### src/rtl/address_queue_if.sv
`default_nettype none
// ============================================================================
// Module      : address_queue_if
// Description : Dispatch-side and memory-side handshake bundle of the
//               in-order load/store address queue.
// Revision    : 1.0  initial release
// ============================================================================
interface address_queue_if #(
    parameter int BW_PROCESSOR_DATA = 32,
    parameter int BW_ADDRESS        = 32,
    parameter int BW_TAG            = 4,
    parameter int AQ_LENGTH         = 10
);
    localparam int CW = $clog2(AQ_LENGTH + 1);

    logic                         i_disp_valid;
    logic                         i_disp_ready;
    logic                         i_disp_opcode;
    logic [BW_TAG-1:0]            i_disp_tag;
    logic [BW_ADDRESS-1:0]        i_disp_rwaddr;
    logic [BW_PROCESSOR_DATA-1:0] i_disp_wdata;

    logic                         o_lsrsv_valid;
    logic                         o_lsrsv_ready;
    logic                         o_lsrsv_opcode;
    logic [BW_TAG-1:0]            o_lsrsv_tag;
    logic [BW_ADDRESS-1:0]        o_lsrsv_rwaddr;
    logic [BW_PROCESSOR_DATA-1:0] o_lsrsv_wdata;
    logic                         o_lsrsv_load_forwarding_valid;
    logic [BW_PROCESSOR_DATA-1:0] o_lsrsv_load_forwarding_data;
    logic [CW-1:0]                o_count;

    // Dispatch and memory-unit side (testbench / surrounding pipeline)
    modport master (
        output i_disp_valid, i_disp_opcode, i_disp_tag, i_disp_rwaddr, i_disp_wdata,
        input  i_disp_ready,
        output o_lsrsv_ready,
        input  o_lsrsv_valid, o_lsrsv_opcode, o_lsrsv_tag, o_lsrsv_rwaddr,
        input  o_lsrsv_wdata, o_lsrsv_load_forwarding_valid,
        input  o_lsrsv_load_forwarding_data, o_count
    );

    // The queue itself
    modport slave (
        input  i_disp_valid, i_disp_opcode, i_disp_tag, i_disp_rwaddr, i_disp_wdata,
        output i_disp_ready,
        input  o_lsrsv_ready,
        output o_lsrsv_valid, o_lsrsv_opcode, o_lsrsv_tag, o_lsrsv_rwaddr,
        output o_lsrsv_wdata, o_lsrsv_load_forwarding_valid,
        output o_lsrsv_load_forwarding_data, o_count
    );
endinterface
`default_nettype wire

### src/rtl/address_queue.sv
`default_nettype none
// ============================================================================
// Module      : address_queue
// Description : In-order circular load/store address queue. Defining
//               ADDRESS_QUEUE_STORE_FORWARD_EN adds a store history that
//               forwards data to a load waiting at the head.
// Revision    : 1.0  initial release
// ============================================================================
module address_queue #(
    parameter int BW_PROCESSOR_DATA = 32,
    parameter int BW_ADDRESS        = 32,
    parameter int BW_TAG            = 4,
    parameter int AQ_LENGTH         = 10,
    parameter int NUM_STORE_HISTORY = 4
) (
    input  wire logic       clk,
    input  wire logic       rst,
    address_queue_if.slave  bus
);
    localparam int CW = $clog2(AQ_LENGTH + 1);
    localparam int PW = $clog2(AQ_LENGTH);

    localparam logic [CW-1:0] c_DEPTH    = CW'(AQ_LENGTH);
    localparam logic [CW-1:0] c_CNT_ONE  = CW'(1);
    localparam logic [PW-1:0] c_PTR_LAST = PW'(AQ_LENGTH - 1);
    localparam logic [PW-1:0] c_PTR_ONE  = PW'(1);

    logic [PW-1:0]                r_rd_ptr;
    logic [PW-1:0]                r_wr_ptr;
    logic [CW-1:0]                r_count;

    logic                         r_opcode [AQ_LENGTH];
    logic [BW_TAG-1:0]            r_tag    [AQ_LENGTH];
    logic [BW_ADDRESS-1:0]        r_addr   [AQ_LENGTH];
    logic [BW_PROCESSOR_DATA-1:0] r_wdata  [AQ_LENGTH];

    logic                         w_ready;
    logic                         w_valid;
    logic                         w_enq;
    logic                         w_deq;
    logic                         w_head_opcode;
    logic [BW_ADDRESS-1:0]        w_head_addr;
    logic [BW_PROCESSOR_DATA-1:0] w_head_wdata;

    // Ready depends only on occupancy, so a full queue never accepts even
    // when the head is leaving in the same cycle.
    assign w_ready = (r_count < c_DEPTH);
    assign w_valid = (r_count != '0);
    assign w_enq   = bus.i_disp_valid && w_ready;
    assign w_deq   = w_valid && bus.o_lsrsv_ready;

    assign w_head_opcode = r_opcode[r_rd_ptr];
    assign w_head_addr   = r_addr[r_rd_ptr];
    assign w_head_wdata  = r_wdata[r_rd_ptr];

    assign bus.i_disp_ready   = w_ready;
    assign bus.o_lsrsv_valid  = w_valid;
    assign bus.o_lsrsv_opcode = w_head_opcode;
    assign bus.o_lsrsv_tag    = r_tag[r_rd_ptr];
    assign bus.o_lsrsv_rwaddr = w_head_addr;
    assign bus.o_lsrsv_wdata  = w_head_wdata;
    assign bus.o_count        = r_count;

    always_ff @(posedge clk) begin
        if (rst) begin
            r_rd_ptr <= '0;
            r_wr_ptr <= '0;
            r_count  <= '0;
        end else begin
            if (w_enq) begin
                r_wr_ptr <= (r_wr_ptr == c_PTR_LAST) ? '0 : r_wr_ptr + c_PTR_ONE;
            end
            if (w_deq) begin
                r_rd_ptr <= (r_rd_ptr == c_PTR_LAST) ? '0 : r_rd_ptr + c_PTR_ONE;
            end
            case ({w_enq, w_deq})
                2'b10:   r_count <= r_count + c_CNT_ONE;
                2'b01:   r_count <= r_count - c_CNT_ONE;
                default: r_count <= r_count;
            endcase
        end
    end

    always_ff @(posedge clk) begin
        if (rst) begin
            for (int i = 0; i < AQ_LENGTH; i++) begin
                r_opcode[i] <= 1'b0;
                r_tag[i]    <= '0;
                r_addr[i]   <= '0;
                r_wdata[i]  <= '0;
            end
        end else if (w_enq) begin
            r_opcode[r_wr_ptr] <= bus.i_disp_opcode;
            r_tag[r_wr_ptr]    <= bus.i_disp_tag;
            r_addr[r_wr_ptr]   <= bus.i_disp_rwaddr;
            r_wdata[r_wr_ptr]  <= bus.i_disp_wdata;
        end
    end

`ifdef ADDRESS_QUEUE_STORE_FORWARD_EN
    // Slot 0 holds the most recently dequeued store.
    logic                         r_hist_valid [NUM_STORE_HISTORY];
    logic [BW_ADDRESS-1:0]        r_hist_addr  [NUM_STORE_HISTORY];
    logic [BW_PROCESSOR_DATA-1:0] r_hist_data  [NUM_STORE_HISTORY];
    logic [NUM_STORE_HISTORY-1:0] w_hit;
    logic                         w_any_hit;
    logic [BW_PROCESSOR_DATA-1:0] w_hit_data;
    logic                         w_fwd_valid;

    always_ff @(posedge clk) begin
        if (rst) begin
            for (int i = 0; i < NUM_STORE_HISTORY; i++) begin
                r_hist_valid[i] <= 1'b0;
                r_hist_addr[i]  <= '0;
                r_hist_data[i]  <= '0;
            end
        end else if (w_deq && w_head_opcode) begin
            r_hist_valid[0] <= 1'b1;
            r_hist_addr[0]  <= w_head_addr;
            r_hist_data[0]  <= w_head_wdata;
            for (int i = 1; i < NUM_STORE_HISTORY; i++) begin
                r_hist_valid[i] <= r_hist_valid[i-1];
                r_hist_addr[i]  <= r_hist_addr[i-1];
                r_hist_data[i]  <= r_hist_data[i-1];
            end
        end
    end

    for (genvar g = 0; g < NUM_STORE_HISTORY; g++) begin : g_hist_cmp
        assign w_hit[g] = r_hist_valid[g] && (r_hist_addr[g] == w_head_addr);
    end

    // Walk from oldest to youngest so the youngest matching slot wins.
    always_comb begin
        w_hit_data = '0;
        for (int i = NUM_STORE_HISTORY - 1; i >= 0; i--) begin
            if (w_hit[i]) begin
                w_hit_data = r_hist_data[i];
            end
        end
    end

    assign w_any_hit   = |w_hit;
    assign w_fwd_valid = w_valid && !w_head_opcode && w_any_hit;

    assign bus.o_lsrsv_load_forwarding_valid = w_fwd_valid;
    assign bus.o_lsrsv_load_forwarding_data  = w_fwd_valid ? w_hit_data : '0;
`else
    assign bus.o_lsrsv_load_forwarding_valid = 1'b0;
    assign bus.o_lsrsv_load_forwarding_data  = '0;
`endif

endmodule
`default_nettype wire
### src/flat_wrapper.sv
// flat-port wrapper written by rule: the top's interface ports become plain ports
module address_queue_flat 
#(
    parameter int BW_PROCESSOR_DATA = 32,
    parameter int BW_ADDRESS        = 32,
    parameter int BW_TAG            = 4,
    parameter int AQ_LENGTH         = 10,
    parameter int NUM_STORE_HISTORY = 4
)
  (clk, rst, bus_i_disp_valid, bus_i_disp_opcode, bus_i_disp_tag, bus_i_disp_rwaddr, bus_i_disp_wdata, bus_i_disp_ready, bus_o_lsrsv_ready, bus_o_lsrsv_valid, bus_o_lsrsv_opcode, bus_o_lsrsv_tag, bus_o_lsrsv_rwaddr, bus_o_lsrsv_wdata, bus_o_lsrsv_load_forwarding_valid, bus_o_lsrsv_load_forwarding_data, bus_o_count);
  address_queue_if #(.BW_PROCESSOR_DATA(BW_PROCESSOR_DATA), .BW_ADDRESS(BW_ADDRESS), .BW_TAG(BW_TAG), .AQ_LENGTH(AQ_LENGTH)) bus_i ();
  input  wire logic clk;
  input  wire logic rst;
  input wire logic [$bits(bus_i.i_disp_valid)-1:0] bus_i_disp_valid;
  input wire logic [$bits(bus_i.i_disp_opcode)-1:0] bus_i_disp_opcode;
  input wire logic [$bits(bus_i.i_disp_tag)-1:0] bus_i_disp_tag;
  input wire logic [$bits(bus_i.i_disp_rwaddr)-1:0] bus_i_disp_rwaddr;
  input wire logic [$bits(bus_i.i_disp_wdata)-1:0] bus_i_disp_wdata;
  output wire logic [$bits(bus_i.i_disp_ready)-1:0] bus_i_disp_ready;
  input wire logic [$bits(bus_i.o_lsrsv_ready)-1:0] bus_o_lsrsv_ready;
  output wire logic [$bits(bus_i.o_lsrsv_valid)-1:0] bus_o_lsrsv_valid;
  output wire logic [$bits(bus_i.o_lsrsv_opcode)-1:0] bus_o_lsrsv_opcode;
  output wire logic [$bits(bus_i.o_lsrsv_tag)-1:0] bus_o_lsrsv_tag;
  output wire logic [$bits(bus_i.o_lsrsv_rwaddr)-1:0] bus_o_lsrsv_rwaddr;
  output wire logic [$bits(bus_i.o_lsrsv_wdata)-1:0] bus_o_lsrsv_wdata;
  output wire logic [$bits(bus_i.o_lsrsv_load_forwarding_valid)-1:0] bus_o_lsrsv_load_forwarding_valid;
  output wire logic [$bits(bus_i.o_lsrsv_load_forwarding_data)-1:0] bus_o_lsrsv_load_forwarding_data;
  output wire logic [$bits(bus_i.o_count)-1:0] bus_o_count;
  assign bus_i.i_disp_valid = bus_i_disp_valid;
  assign bus_i.i_disp_opcode = bus_i_disp_opcode;
  assign bus_i.i_disp_tag = bus_i_disp_tag;
  assign bus_i.i_disp_rwaddr = bus_i_disp_rwaddr;
  assign bus_i.i_disp_wdata = bus_i_disp_wdata;
  assign bus_i_disp_ready = bus_i.i_disp_ready;
  assign bus_i.o_lsrsv_ready = bus_o_lsrsv_ready;
  assign bus_o_lsrsv_valid = bus_i.o_lsrsv_valid;
  assign bus_o_lsrsv_opcode = bus_i.o_lsrsv_opcode;
  assign bus_o_lsrsv_tag = bus_i.o_lsrsv_tag;
  assign bus_o_lsrsv_rwaddr = bus_i.o_lsrsv_rwaddr;
  assign bus_o_lsrsv_wdata = bus_i.o_lsrsv_wdata;
  assign bus_o_lsrsv_load_forwarding_valid = bus_i.o_lsrsv_load_forwarding_valid;
  assign bus_o_lsrsv_load_forwarding_data = bus_i.o_lsrsv_load_forwarding_data;
  assign bus_o_count = bus_i.o_count;
  address_queue #(.BW_PROCESSOR_DATA(BW_PROCESSOR_DATA), .BW_ADDRESS(BW_ADDRESS), .BW_TAG(BW_TAG), .AQ_LENGTH(AQ_LENGTH), .NUM_STORE_HISTORY(NUM_STORE_HISTORY)) u_core (.clk(clk), .rst(rst), .bus(bus_i));
endmodule
### config.mk
export PLATFORM = asap7
export DESIGN_NAME = address_queue_flat
export DESIGN_NICKNAME = d
export VERILOG_FILES = /design/src/rtl/address_queue_if.sv /design/src/rtl/address_queue.sv /design/src/flat_wrapper.sv
export SDC_FILE = /design/constraint.sdc
export NUM_CORES = 1
export LEC_CHECK = 0
export BUFFER_PORTS_ARGS = -buffer_cell BUFx2_ASAP7_75t_R
export CORE_ASPECT_RATIO = 1.75
export CORE_UTILIZATION = 57
export CORNER = TC
export DETAILED_ROUTE_END_ITERATION = 7
export GPL_TIMING_DRIVEN = 0
export PLACE_DENSITY_LB_ADDON = 0.12
export SYNTH_ARGS = -nofsm -noshare
export SYNTH_HDL_FRONTEND = slang
export SYNTH_SLANG_ARGS = --single-unit
### constraint.sdc
# times in ps, capacitances in fF
create_clock -name clk -period 873 [get_ports clk]
set_input_delay 87.3 -clock clk [delete_from_list [all_inputs] [get_ports clk]]
set_output_delay 87.3 -clock clk [all_outputs]
set_load 0.5 [all_outputs]
# After elaboration in Yosys (flattened, before gate mapping)
# Memory sizes are Yosys's and may differ from the RTL's. A register that Yosys moved wholly into a read port is not among the register bits.
# Cells that the tools add are included.
[totals]
ff_bits = 12
latch_bits = 0
ram_bits = 690
mem_bits_ro = 0
inputBits = 73
output_inout_bits = 108
word_cells = 52
memories = 4
[op_classes]
n_addsub = 4
mul = 0
div = 0
order_cmp = 1
n_eq_ne = 4
shifts = 0
muxes = 28
bitwise = 0
reduce_logical = 8
[memory_table]
columns = ["memory", "words", "word_bits", "rd", "rd_ports_with_merged_regs", "write_ports", "line_no", "text"]
rows = [
  ["u_core.r_addr", 10, 32, 1, 1, 10, "address_queue.sv:34", "logic [BW_ADDRESS-1:0] r_addr [AQ_LENGTH];"],
  ["u_core.r_wdata", 10, 32, 1, 1, 10, "address_queue.sv:35", "logic [BW_PROCESSOR_DATA-1:0] r_wdata [AQ_LENGTH];"],
  ["u_core.r_tag", 10, 4, 1, 1, 10, "address_queue.sv:33", "logic [BW_TAG-1:0] r_tag [AQ_LENGTH];"],
  ["u_core.r_opcode", 10, 1, 1, 1, 10, "address_queue.sv:32", "logic r_opcode [AQ_LENGTH];"],
]
[op_table]
columns = ["operator", "n"]
rows = [
  ["2-to-1 mux 32 bit", 2],
  ["OR reduction 32 bit", 2],
  ["2-to-1 mux 4 bit", 15],
  ["adder 4 x 1 -> 4 bit (second input constant)", 3],
  ["2-to-1 mux 1 bit", 10],
  ["== test 4 bit (second input constant)", 2],
  ["one-hot mux 4 bit (2 select lines)", 1],
  ["< comparator 4 bit (second input constant)", 1],
  ["nonzero test 4 bit", 1],
  ["OR reduction 4 bit", 1],
  ["subtractor 4 x 1 -> 4 bit (second input constant)", 1],
  ["== test 2 x 1 -> 1 bit (second input constant)", 1],
  ["== test 2 bit (second input constant)", 1],
  ["logical AND 1 bit", 2],
  ["nonzero test 2 bit", 1],
  ["OR reduction 1 bit", 1],
]

# Longest topological paths before layout
# Gate-level depths: netlist of run 1.
[logic_depth]
word_depth = 7
mapped_depth = 10
depth_no_buf = 9

# Worst setup path after synthesis of run 1
# Ideal clock, no wire load.
[synth_timing]
kind = "reg2out"
start = "register with a tool-made name"
end = "output port bus_o_lsrsv_tag[3]"
t_arrival_ps = 276.1
t_required_ps = 785.7
path_slack_ps = 509.6
stages_incl_launch_ff = 9
n_path_buf = 4
cell_sequence = "DFFHQNx1 > BUFx2 > BUFx2 > BUFx2 > BUFx2 > NAND2x1 > OA211x2 > OA33x2 > AND2x2"
[synth_lines]
columns = ["element", "line_no", "text"]
rows = [
  ["end, declared", "flat_wrapper.sv:23", "output wire logic [$bits(bus_i.o_lsrsv_tag)-1:0] bus_o_lsrsv_tag;"],
]

==> impl_results.md, run 1 <==
* Status: finished clean
* Clock slew at reported path FFs at 20 ps
* Initial DRC Count at 1666
* Final hold vios at 0
* Largest net degree at the start of global routing at 28
* Switching Fraction at 27.9%
* Finished Layout Cells at 6697
* DIE HEIGHT at 51.0 um
* Critical Path Sink Type: output pin
* Cell count after placement at 6600
* Via count at 59.9k
* Critical path data arrival time at 516 ps
* Core Rows at 181
* CTS resizes at 0
* Sequential share of the synthesized area at 41.8%
* Top post-synthesis cells by area: DFFHQNx1, NAND2x1, OA211x2
* Sw Pwr at 0.00101 W
* Final net count at 6276
* Clk_skew at 13.2 ps
* RSZ-0062 raised after global routing: false
* Worst EP required at 786 ps
* Antenna-violating nets left at 0
* Worst Path Max Fanout at 10
* Syn Area/Cell at 0.131 um2
* Wire per inst at 3.85 um
* Hold Path End: u_core.r_opcode[11]
* Cell taking the most area after synthesis: DFFHQNx1
* Max-cap violations at 0
* Clock Sinks at 1120
* Clk buf depth at 3
* Total Power at 0.00364 W
* Cells after synthesis at 5970
* YS warnings at 1
* Worst Setup Start Kind: flop
* Vias per Instance at 8.94
* CTS tree: built
* IO Pins at 181
* Hold path cells at 2
* Core Box Area at 0.00136 mm2
* Reg power frac at 43.0%
* R2R Path Start: u_core.r_wr_ptr[2]
* Combinational share of power at 20.9%
* Tightest Hold Check Type: in2reg
* Share of cells above drive strength 1 at 36.5%
* ANT cells at 0
* First-pass GRT wire length at 34.8 mm
* Width of the die at 30.0 um
* Detailed Place HPWL at 19.4 mm
* Global route total overflow at 0
* Tcrit/Tclk final at 69.1%
* Starting Density at 57.2%
* Drt drc at 0
* Unique masters post-synth at 32
* Critical path class: reg2out
* Final setup violation count at 0
* Max VDD drop at 2.92 mV
* Max-slew violations at 0
* GRT Resource Usage Total at 19.5%
* Final min period at 603 ps
* Pwr Density at 4350 mW/mm2
* CTS H-tree lvls at 2
* Post CTS Setup Buffer Count at 0
* Yosys reg bits at 1120
* Worst r2r path cells at 8
* Cell leakage power at 881 nW
* Clock power share at 36.1%
* CTS Buf Count at 53
* Slew headroom at 37.5%
* RePlAce Congestion at 0.676
* Buffers on Ports at 145
* Area growth, synth to finish at 7.20%
* Clock Latency Late Sink at 98 ps
* Worst R2R End: u_core.r_addr[7][16]
* Cell area after synthesis at 780 um2
* Drt pass-1 iters at 5
* Yosys top cell area share at 41.8%
* Register-to-register setup slack at 456 ps
* Vias in the first global route at 52.0k
* P_int at 0.00262 W
* Root buffer cell: BUFx16f
* Hold path startpoint: bus_i_disp_opcode
* Slew @ Worst Pin at 200 ps
* Cts hold-fix bufs at 0
* Fmax at 1660 MHz
* DIE AREA at 0.00153 mm2
* TNS Setup at 0 ps
* Post-Route WL at 25.8 mm
placed cells by master (no fill, tap or decap), types with 2 or more instances in the layout:
cell type	Yosys	layout
OR5x1	5	5
BUFx3	58	58
BUFx10	0	10
OA21x2	545	545
OA211x2	553	553
NAND2x1	773	773
AND2x2	140	140
AND3x1	14	14
DFFHQNx1	1120	1120
NAND2x2	62	62
BUFx6f	20	20
OAI21x1	408	408
BUFx16f	0	5
TIELOx1	1	33
OA33x2	131	131
AO21x1	220	220
AND5x2	2	2
BUFx12f	7	7
AOI21x1	139	139
INVx3	1	11
NOR2x1	222	222
OR2x2	3	3
AND4x1	3	3
INVx1	578	578
OR4x1	15	15
OR3x1	282	282
NAND3x1	2	2
BUFx4f	20	25
OAI22x1	70	70
BUFx24	0	57
BUFx2	490	641
AO32x1	79	79
XNOR2x2	5	5
routing by layer:
| metal | track usage [%] | routed length (um) | up-vias |
|---|---|---|---|
| M3 | 46.1 | 14100 | 4644 |
| M5 | 7.64 | 1600 | 33 |
| M2 | 35.6 | 7230 | 33519 |
| M1 | - | - | 20880 |
| M7 | 0.557 | 88 | - |
| M6 | 0.105 | 26 | 26 |
| M4 | 4.23 | 2760 | 787 |
flip-flops by register name, indices dropped and copies added, names as in the netlist, named ones only:
name and cells:
u_core.r_wdata 512, u_core.r_rd_ptr 4, u_core.bus.o_count 4, u_core.r_wr_ptr 4
u_core.r_opcode 16, u_core.r_addr 512, u_core.r_tag 64
cells by family (layout without fill, tap and decap cells):
kind of cell,after synthesis,after routing,share of synthesized area (%)
flip-flops,1120,1120,41.8
buffers and inverters,1174,1416,9.38
XOR/XNOR,5,5,0.103
AO/OA/AOI/OAI,2145,2145,31.0
AND/OR/NAND/NOR,1524,1524,17.7
other,1,33,0.00560
adder cells (fa/ha/maj),1,1,0.0262
power by group through the flow:
stage          sequential, W  combinational [W]  clock [W]
5_1_grt              0.00156           0.000770    0.00134
4_1_cts              0.00157           0.000743    0.00130
3_3_place_gp         0.00162           0.000738          0
6_report             0.00157           0.000759    0.00131
3_5_place_dp         0.00162           0.000741          0
2_1_floorplan        0.00162           0.000531          0
cells in the mapped netlist, drive strengths merged:
cell type and instances:
AND4 4, TIELO 1, XNOR2 5, OA21 545, OR3 282, NAND2 835, OAI22 70, AO21 220
OR2 3, OAI21 408, INV 579, NAND3 2, OR5 5, AOI21 139, AND5 2, OA211 553
FA 1, AND2 140, OA33 131, BUF 595, AND3 14, NOR2 222, OR4 15, DFFHQN 1120
AO32 79
worst max-delay path by stage:
stage	start	endpoint	slack, ps	cells past startpoint
after global routing	flop	bus_o_lsrsv_wdata[31]	266	8
after global placement	flop	bus_o_lsrsv_tag[1]	391	8
final	flop	bus_o_lsrsv_rwaddr[4]	270	6
after detailed placement	flop	bus_o_lsrsv_tag[3]	387	8
after floorplan	flop	bus_o_lsrsv_tag[3]	510	8
after CTS	flop	bus_o_lsrsv_tag[3]	270	8
per-stage QoR:
step	utilization, %	setup WS [ps]	hold slack [ps]	area [um2]
final	61.3	270	18.8	837
after global routing	61.3	266	13.2	837
after CTS	61.3	270	5.69	837
after detailed placement	59.1	387	52.5	806
after global placement	59.1	391	52.3	806
after floorplan	-	510	51.2	782
worst max-delay path, cell delays in order, from the launching register on:
cell and delay, ps:
DFFHQNx1 76, INVx1 56, NAND2x1 113, BUFx2 71
OA33x2 42, OA21x2 27, BUFx2 20
cell type report:
| class | count | area, um2 |
|---|---|---|
| Buffer | 595 | 47.9 |
| Clock buffer | 83 | 29.6 |
| Clock inverter | 14 | 1.41 |
| Fill cell | 7472 | 528 |
| Inverter | 579 | 25.4 |
| Multi-Input combinational cell | 3675 | 381 |
| Sequential cell | 1120 | 327 |
| Tap cell | 453 | 13.2 |
| Tie cell | 33 | 1.44 |
| Timing Repair Buffer | 145 | 10.6 |
Note: power is estimated with default switching activity, not from simulation.
==> inputs of run 2 (changes only) <==
- clock period: 873 -> 610 ps (I/O delays scaled with it)
==> run 2 against run 1 <==
Sequential power rose by 43%. Via count rose by 1.4%. Die area did not move. Worst hold slack got worse by 8.5 ps. First-iteration DRC count rose by 5.3%. Sequential share of layout area fell by 0.31 points. Largest cell class unchanged. Largest power group unchanged.
==> impl_results.md, run 2 (synthesized netlist as in run 1, its figures left out) <==
* Commonest non-fill, non-tap cell in the layout: DFFHQNx1
* TNS Setup at 0 ps (unchanged)
* Antenna-violating nets left at 0 (unchanged)
* Max-cap violations at 0 (unchanged)
* Reg power frac at 43.0% (about the same)
* Switching Fraction at 27.8% (about the same)
* Max-slew violations at 0 (unchanged)
* Vias per Instance at 8.95 (about the same)
* Sw Pwr at 0.00145 W (+43%)
* DIE HEIGHT at 51.0 um (unchanged)
* Root buffer cell: BUFx16f
* Via count at 60.8k (+1.4%)
* Cell leakage power at 887 nW (+0.70%)
* Post CTS Setup Buffer Count at 0 (unchanged)
* Clock Latency Late Sink at 99 ps (about the same)
* CTS tree: built
* Final min period at 577 ps
* Buffers on Ports at 145 (unchanged)
* Detailed Place HPWL at 19.4 mm (unchanged)
* Combinational share of power at 21.0% (about the same)
* Core Rows at 181 (unchanged)
* Starting Density at 57.2% (unchanged)
* Share of cells above drive strength 1 at 37.4% (+0.91 points)
* Wire per inst at 3.81 um (-0.94%)
* Drt drc at 0 (unchanged)
* IO Pins at 181 (unchanged)
* GRT Resource Usage Total at 19.6% (+0.065 points)
* Max VDD drop at 4.18 mV (+43%)
* Critical path data arrival time at 516 ps (about the same)
* FILL cells at 7465 (-0.094%)
* M3 wire length at 14.1 mm (+0.52%)
* CP dominant cell by count: BUFx2
* Commonest non-fill, non-tap cells in the layout: DFFHQNx1, NAND2x1, BUFx2
* Vias in the first global route at 52.5k (+0.96%)
* Largest net degree at the start of global routing at 28 (unchanged)
* Largest regs: u_core.r_addr: 512 flops, u_core.r_wdata: 512 flops, u_core.r_tag: 64 flops
* Tightest Hold Check Type: in2reg
* CP Cell Sequence: INVx1, NAND2x1, BUFx2, OA33x2, OA21x2, BUFx2
* DIE AREA at 0.00153 mm2 (unchanged)
* Global route total overflow at 0 (unchanged)
* First-pass GRT wire length at 35.0 mm (+0.43%)
* Final net count at 6367 (+1.4%)
* Slowest Stage Delay on Critical Path at 113 ps (about the same)
* Clock power share at 36.0% (about the same)
* Post-Route WL at 25.9 mm (+0.40%)
* P_int at 0.00376 W (+43%)
* Pwr Density at 6190 mW/mm2 (+42%)
* Critical Path Sink Type: output pin
* Fmax at 1730 MHz
* Tcrit/Tclk final at 94.6%
* Initial DRC Count at 1755 (+5.3%)
* Clock Sinks at 1120 (unchanged)
* RSZ-0062 raised after global routing: false
* Final core utilization at 61.8% (+0.49 points)
* Slew @ Worst Pin at 203 ps (+2.69 ps)
* Slew headroom at 36.6% (-0.84 points)
* Clk_skew at 13.6 ps (+0.442 ps)
* Final setup violation count at 0 (unchanged)
* Hold path cells at 3 (+1)
* ANT cells at 0 (unchanged)
* Drt pass-1 iters at 5 (unchanged)
* Critical path class: reg2out
* WL M4 at 2.78 mm (+0.83%)
* Worst Path Max Fanout at 10 (unchanged)
* CP max-delay cell: NAND2x1
* Area growth, synth to finish at 8.05%
* Clk buf depth at 3 (unchanged)
* Status: finished clean
* Worst r2r path cells at 8 (unchanged)
* RePlAce Congestion at 0.676 (unchanged)
* Width of the die at 30.0 um (unchanged)
* Max layer used: M7
* CTS Buf Count at 53 (unchanged)
* Core Box Area at 0.00136 mm2 (unchanged)
* Worst EP required at 549 ps (-237 ps)
* Clock slew at reported path FFs at 21 ps (about the same)
* Worst Setup Start Kind: flop
* Routed M2 length at 7.24 mm (+0.15%)
* Final hold vios at 0 (unchanged)
* CTS H-tree lvls at 2 (unchanged)
-- run 2: metrics by stage --
stage / total power, W / std cells / hold WS [ps] / setup WS [ps] / area, um2
6_report: 0.00522 / 6788 / 10.4 / 33.2 / 843
5_1_grt: 0.00527 / 6788 / 6.16 / 29.3 / 843
4_1_cts: 0.00518 / 6788 / 0.0216 / 32.8 / 843
3_5_place_dp: 0.00338 / 6600 / 52.5 / 150 / 806
3_3_place_gp: 0.00338 / 6600 / 52.3 / 154 / 806
2_1_floorplan: 0.00308 / 6002 / 51.2 / 273 / 782
-- run 2: cell type report --
cell class	instances	area (um2)	share of cell area [%]
inverter	579	25.4	3.01
tap	453	13.2	1.57
multi-input combinational	3675	381	45.1
clock buffer	83	29.6	3.51
timing repair buffer	236	17.2	2.04
clock inverter	14	1.41	0.168
sequential	1120	327	38.7
tie	33	1.44	0.171
buffer	595	47.9	5.68
-- run 2: what timing repair did --
item                      CTS  global route
hold buffers               91             0
hold endpoints to repair  198             0
resized for setup           0             0
-- run 2: critical path, delay by kind of cell, from the launching register on --
family | cells | cell delay, ps
buffers and inverters | 3 | 147
AND/OR/NAND/NOR | 1 | 113
AO/OA/AOI/OAI | 2 | 69
flip-flops | 1 | 76
-- run 2: power by group through the flow --
stage	Sequential [W]	Combinational, W	Clock [W]
final	0.00224	0.00110	0.00188
after global routing	0.00224	0.00111	0.00192
after CTS	0.00225	0.00107	0.00186
after detailed placement	0.00232	0.00106	0
after global placement	0.00232	0.00106	0
after floorplan	0.00232	0.000760	0
-- run 2: layer usage --
layer	vias up	GRT usage, %
M7	-	0.557
M6	24	0.105
M5	40	7.60
M4	791	4.07
M3	4837	46.4
M2	34002	35.8
M1	21062	-
-- run 2: worst paths after layout --
check | to | slack (ps) | start
worst max register to register | u_core.r_addr[4][25] | 192 | u_core.bus.o_count[2]
worst max-delay path | bus_o_lsrsv_rwaddr[4] | 33 | flop
worst min register to register | u_core.r_addr[7][31] | 53 | u_core.r_addr[7][31]
worst min-delay path | u_core.r_wdata[11][22] | 10 | bus_i_disp_wdata[22]
==> inputs of run 3 (changes only) <==
--- a/config.mk
+++ b/config.mk
@@ -6,9 +6,9 @@
 export NUM_CORES = 1
 export LEC_CHECK = 0
-export BUFFER_PORTS_ARGS = -buffer_cell BUFx2_ASAP7_75t_R
 export CORE_ASPECT_RATIO = 1.75
-export CORE_UTILIZATION = 57
+export CORE_UTILIZATION = 54
 export CORNER = TC
 export DETAILED_ROUTE_END_ITERATION = 7
+export DONT_BUFFER_PORTS = 1
 export GPL_TIMING_DRIVEN = 0
 export PLACE_DENSITY_LB_ADDON = 0.12
==> constraint.sdc (replaced) <==
# times in ps, capacitances in fF
create_clock -name clk -period 610 [get_ports clk]
set_input_delay 30.5 -clock clk [delete_from_list [all_inputs] [get_ports clk]]
set_output_delay 30.5 -clock clk [all_outputs]
set_load 0.5 [all_outputs]
==> run 3 against run 2 <==
Combinational power barely moved. Critical endpoint is now bus_o_lsrsv_tag[1]. Setup slack better by 57 ps. Cell area up 1.6%. Clock power about the same.
==> impl_results.md, run 3 (synthesized netlist as in run 1, its figures left out) <==
* Combinational share of power at 20.7% (-0.3 points)
* GRT Resource Usage Total at 19.2% (-0.35 points)
* P_int at 0.00376 W (-0.18%)
* DIE HEIGHT at 52.3 um (+2.6%)
* FILL cells at 7771 (+4.1%)
* ANT cells at 0 (unchanged)
* Finished Layout Cells at 6975 (+2.8%)
* Hold WS at 8.08 ps (-2.30 ps)
* Final min period at 520 ps (-57.0 ps)
* Starting Density at 54.5% (-2.7 points)
* Final core utilization at 59.8% (-2.0 points)
* Max-cap violations at 0 (unchanged)
* Buffers on Ports at 0 (-100%)
* Global route total overflow at 0 (unchanged)
* Worst Setup Start Kind: flop
* TNS Setup at 0 ps (unchanged)
* Max VDD drop at 4.36 mV (+4.2%)
* Pwr Density at 6080 mW/mm2 (-1.7%)
* Antenna-violating nets left at 0 (unchanged)
* Max-slew violations at 0 (unchanged)
* Share of cells above drive strength 1 at 39.1% (+1.7 points)
* RSZ-0062 raised after global routing: false
* Core Box Area at 0.00143 mm2 (+5.0%)
* CTS H-tree lvls at 2 (unchanged)
* Commonest non-fill, non-tap cells in the layout: DFFHQNx1, BUFx2, NAND2x1
* M3 wire length at 14.4 mm (+2.1%)
* IO Pins at 181 (unchanged)
* Largest regs: u_core.r_addr: 512 flops, u_core.r_wdata: 512 flops, u_core.r_tag: 64 flops
* Tcrit/Tclk final at 85.2% (-9.3 points)
* Worst r2r path cells at 8 (unchanged)
* Final setup violation count at 0 (unchanged)
* Area growth, synth to finish at 9.74%
* Width of the die at 30.7 um (+2.6%)
* Clk_skew at 14.1 ps (+0.504 ps)
* Cell count after placement at 6465 (-2.0%)
* Cell leakage power at 905 nW (+2.0%)
* Clock Latency Late Sink at 99 ps (about the same)
* Hold path cells at 4 (+1)
* Critical path class: reg2out
* Fmax at 1920 MHz (+11%)
* CTS resizes at 0 (unchanged)
* Vias in the first global route at 52.9k (+0.90%)
* Core Rows at 185 (+2.2%)
* Total Power at 0.00521 W (-0.12%)
* CTS Buf Count at 54 (+1.9%)
* Clock power share at 36.3% (+0.3 points)
* Sequential cell area at 327 um2 (unchanged)
* Detailed Place HPWL at 19.7 mm (+1.4%)
* CTS tree: built
* Via count at 61.5k (+1.2%)
* Wire per inst at 3.80 um (-0.35%)
* Status: finished clean
* Final net count at 6542 (+2.7%)
* Largest net degree at the start of global routing at 27 (-3.6%)
* Drt pass-1 iters at 8 (+3)
* Tightest Hold Check Type: in2reg
* Worst Path Max Fanout at 10 (unchanged)
* Critical Path Sink Type: output pin
* Root buffer cell: BUFx16f
* Multi-input logic area at 381 um2 (unchanged)
* Max layer used: M7
* Initial DRC Count at 1614 (-8.0%)
* First-pass GRT wire length at 35.9 mm (+2.5%)
* Vias per Instance at 8.82 (-1.5%)
* Reg power frac at 43.0% (about the same)
* Critical path data arrival time at 489 ps (-27 ps)
* Switching Fraction at 27.9% (+0.043 points)
* Clock Sinks at 1120 (unchanged)
* Post-Route WL at 26.5 mm (+2.4%)
* Clock slew at reported path FFs at 18 ps (-2 ps)
* WL M4 at 2.87 mm (+3.2%)
* Drt drc at 0 (unchanged)
* Clk buf depth at 3 (unchanged)
* DIE AREA at 0.00161 mm2 (+5.3%)
* RePlAce Congestion at 0.675 (-0.18%)
* Routed M2 length at 7.50 mm (+3.6%)
* Slew headroom at 47.6% (+11 points)
* Worst EP required at 580 ps (+30 ps)
* Sw Pwr at 0.00145 W (about the same)
* Slew @ Worst Pin at 168 ps (-35.2 ps)
* Final hold vios at 0 (unchanged)
* Commonest non-fill, non-tap cell in the layout: DFFHQNx1
==> run 3: cell types whose count changed in the layout (fill, tap and decap cells not counted), sizes merged <==
cell / previous run / this run
BUF: 914 / 1095
INV: 592 / 588
==> run 3: cell type report <==
type                       instances  area share [%]
timing repair buffer             410            3.49
clock inverter                    10           0.121
buffer                           595            5.59
inverter                         579            2.96
tap                              463            1.58
multi-input combinational       3675            44.4
sequential                      1120            38.1
clock buffer                      90            3.53
tie                               33           0.169
==> run 3: what timing repair did <==
item                                   4_1_cts  5_1_grt
endpoints found under the hold margin     1114        0
setup endpoints to repair                    0        0
setup buffers                                0        0
hold buffers                               410        0
==> run 3: stage by stage <==
stage	worst slack, ps	area, um2
CTS	84.5	857
floorplan	295	782
finish	90.2	857
global placement	199	795
global route	80.1	857
detailed placement	201	795
==> run 3: worst paths after layout <==
kind | start | end | slack, ps
worst max-delay path | flop | bus_o_lsrsv_tag[1] | 90
worst min-delay path | bus_i_disp_wdata[6] | u_core.r_wdata[6][6] | 8
worst max register to register | u_core.bus.o_count[2] | u_core.r_addr[4][26] | 190
worst min register to register | u_core.r_addr[7][20] | u_core.r_addr[7][20] | 53
==> run 3: routing by layer <==
metal,up-vias,global-route usage (%)
M1,21414,-
M2,34280,35.2
M3,4880,45.1
M4,868,4.66
M5,32,7.19
M6,18,0.00391
M7,-,0.439
==> run 3: power groups by stage <==
| stage | combinational (W) | sequential [W] | clock (W) |
|---|---|---|---|
| after detailed placement | 0.00101 | 0.00232 | 0 |
| after floorplan | 0.000760 | 0.00232 | 0 |
| after global placement | 0.00101 | 0.00232 | 0 |
| after CTS | 0.00106 | 0.00225 | 0.00188 |
| final | 0.00108 | 0.00224 | 0.00189 |
| after global routing | 0.00110 | 0.00224 | 0.00193 |
==> run 3: critical path, cell delays in order, from the launching register on <==
cell and delay [ps]:
DFFHQNx1 73, INVx1 18, BUFx2 50, BUFx2 69, BUFx2 53, OA211x2 48, OA33x2 42, AND2x2 26
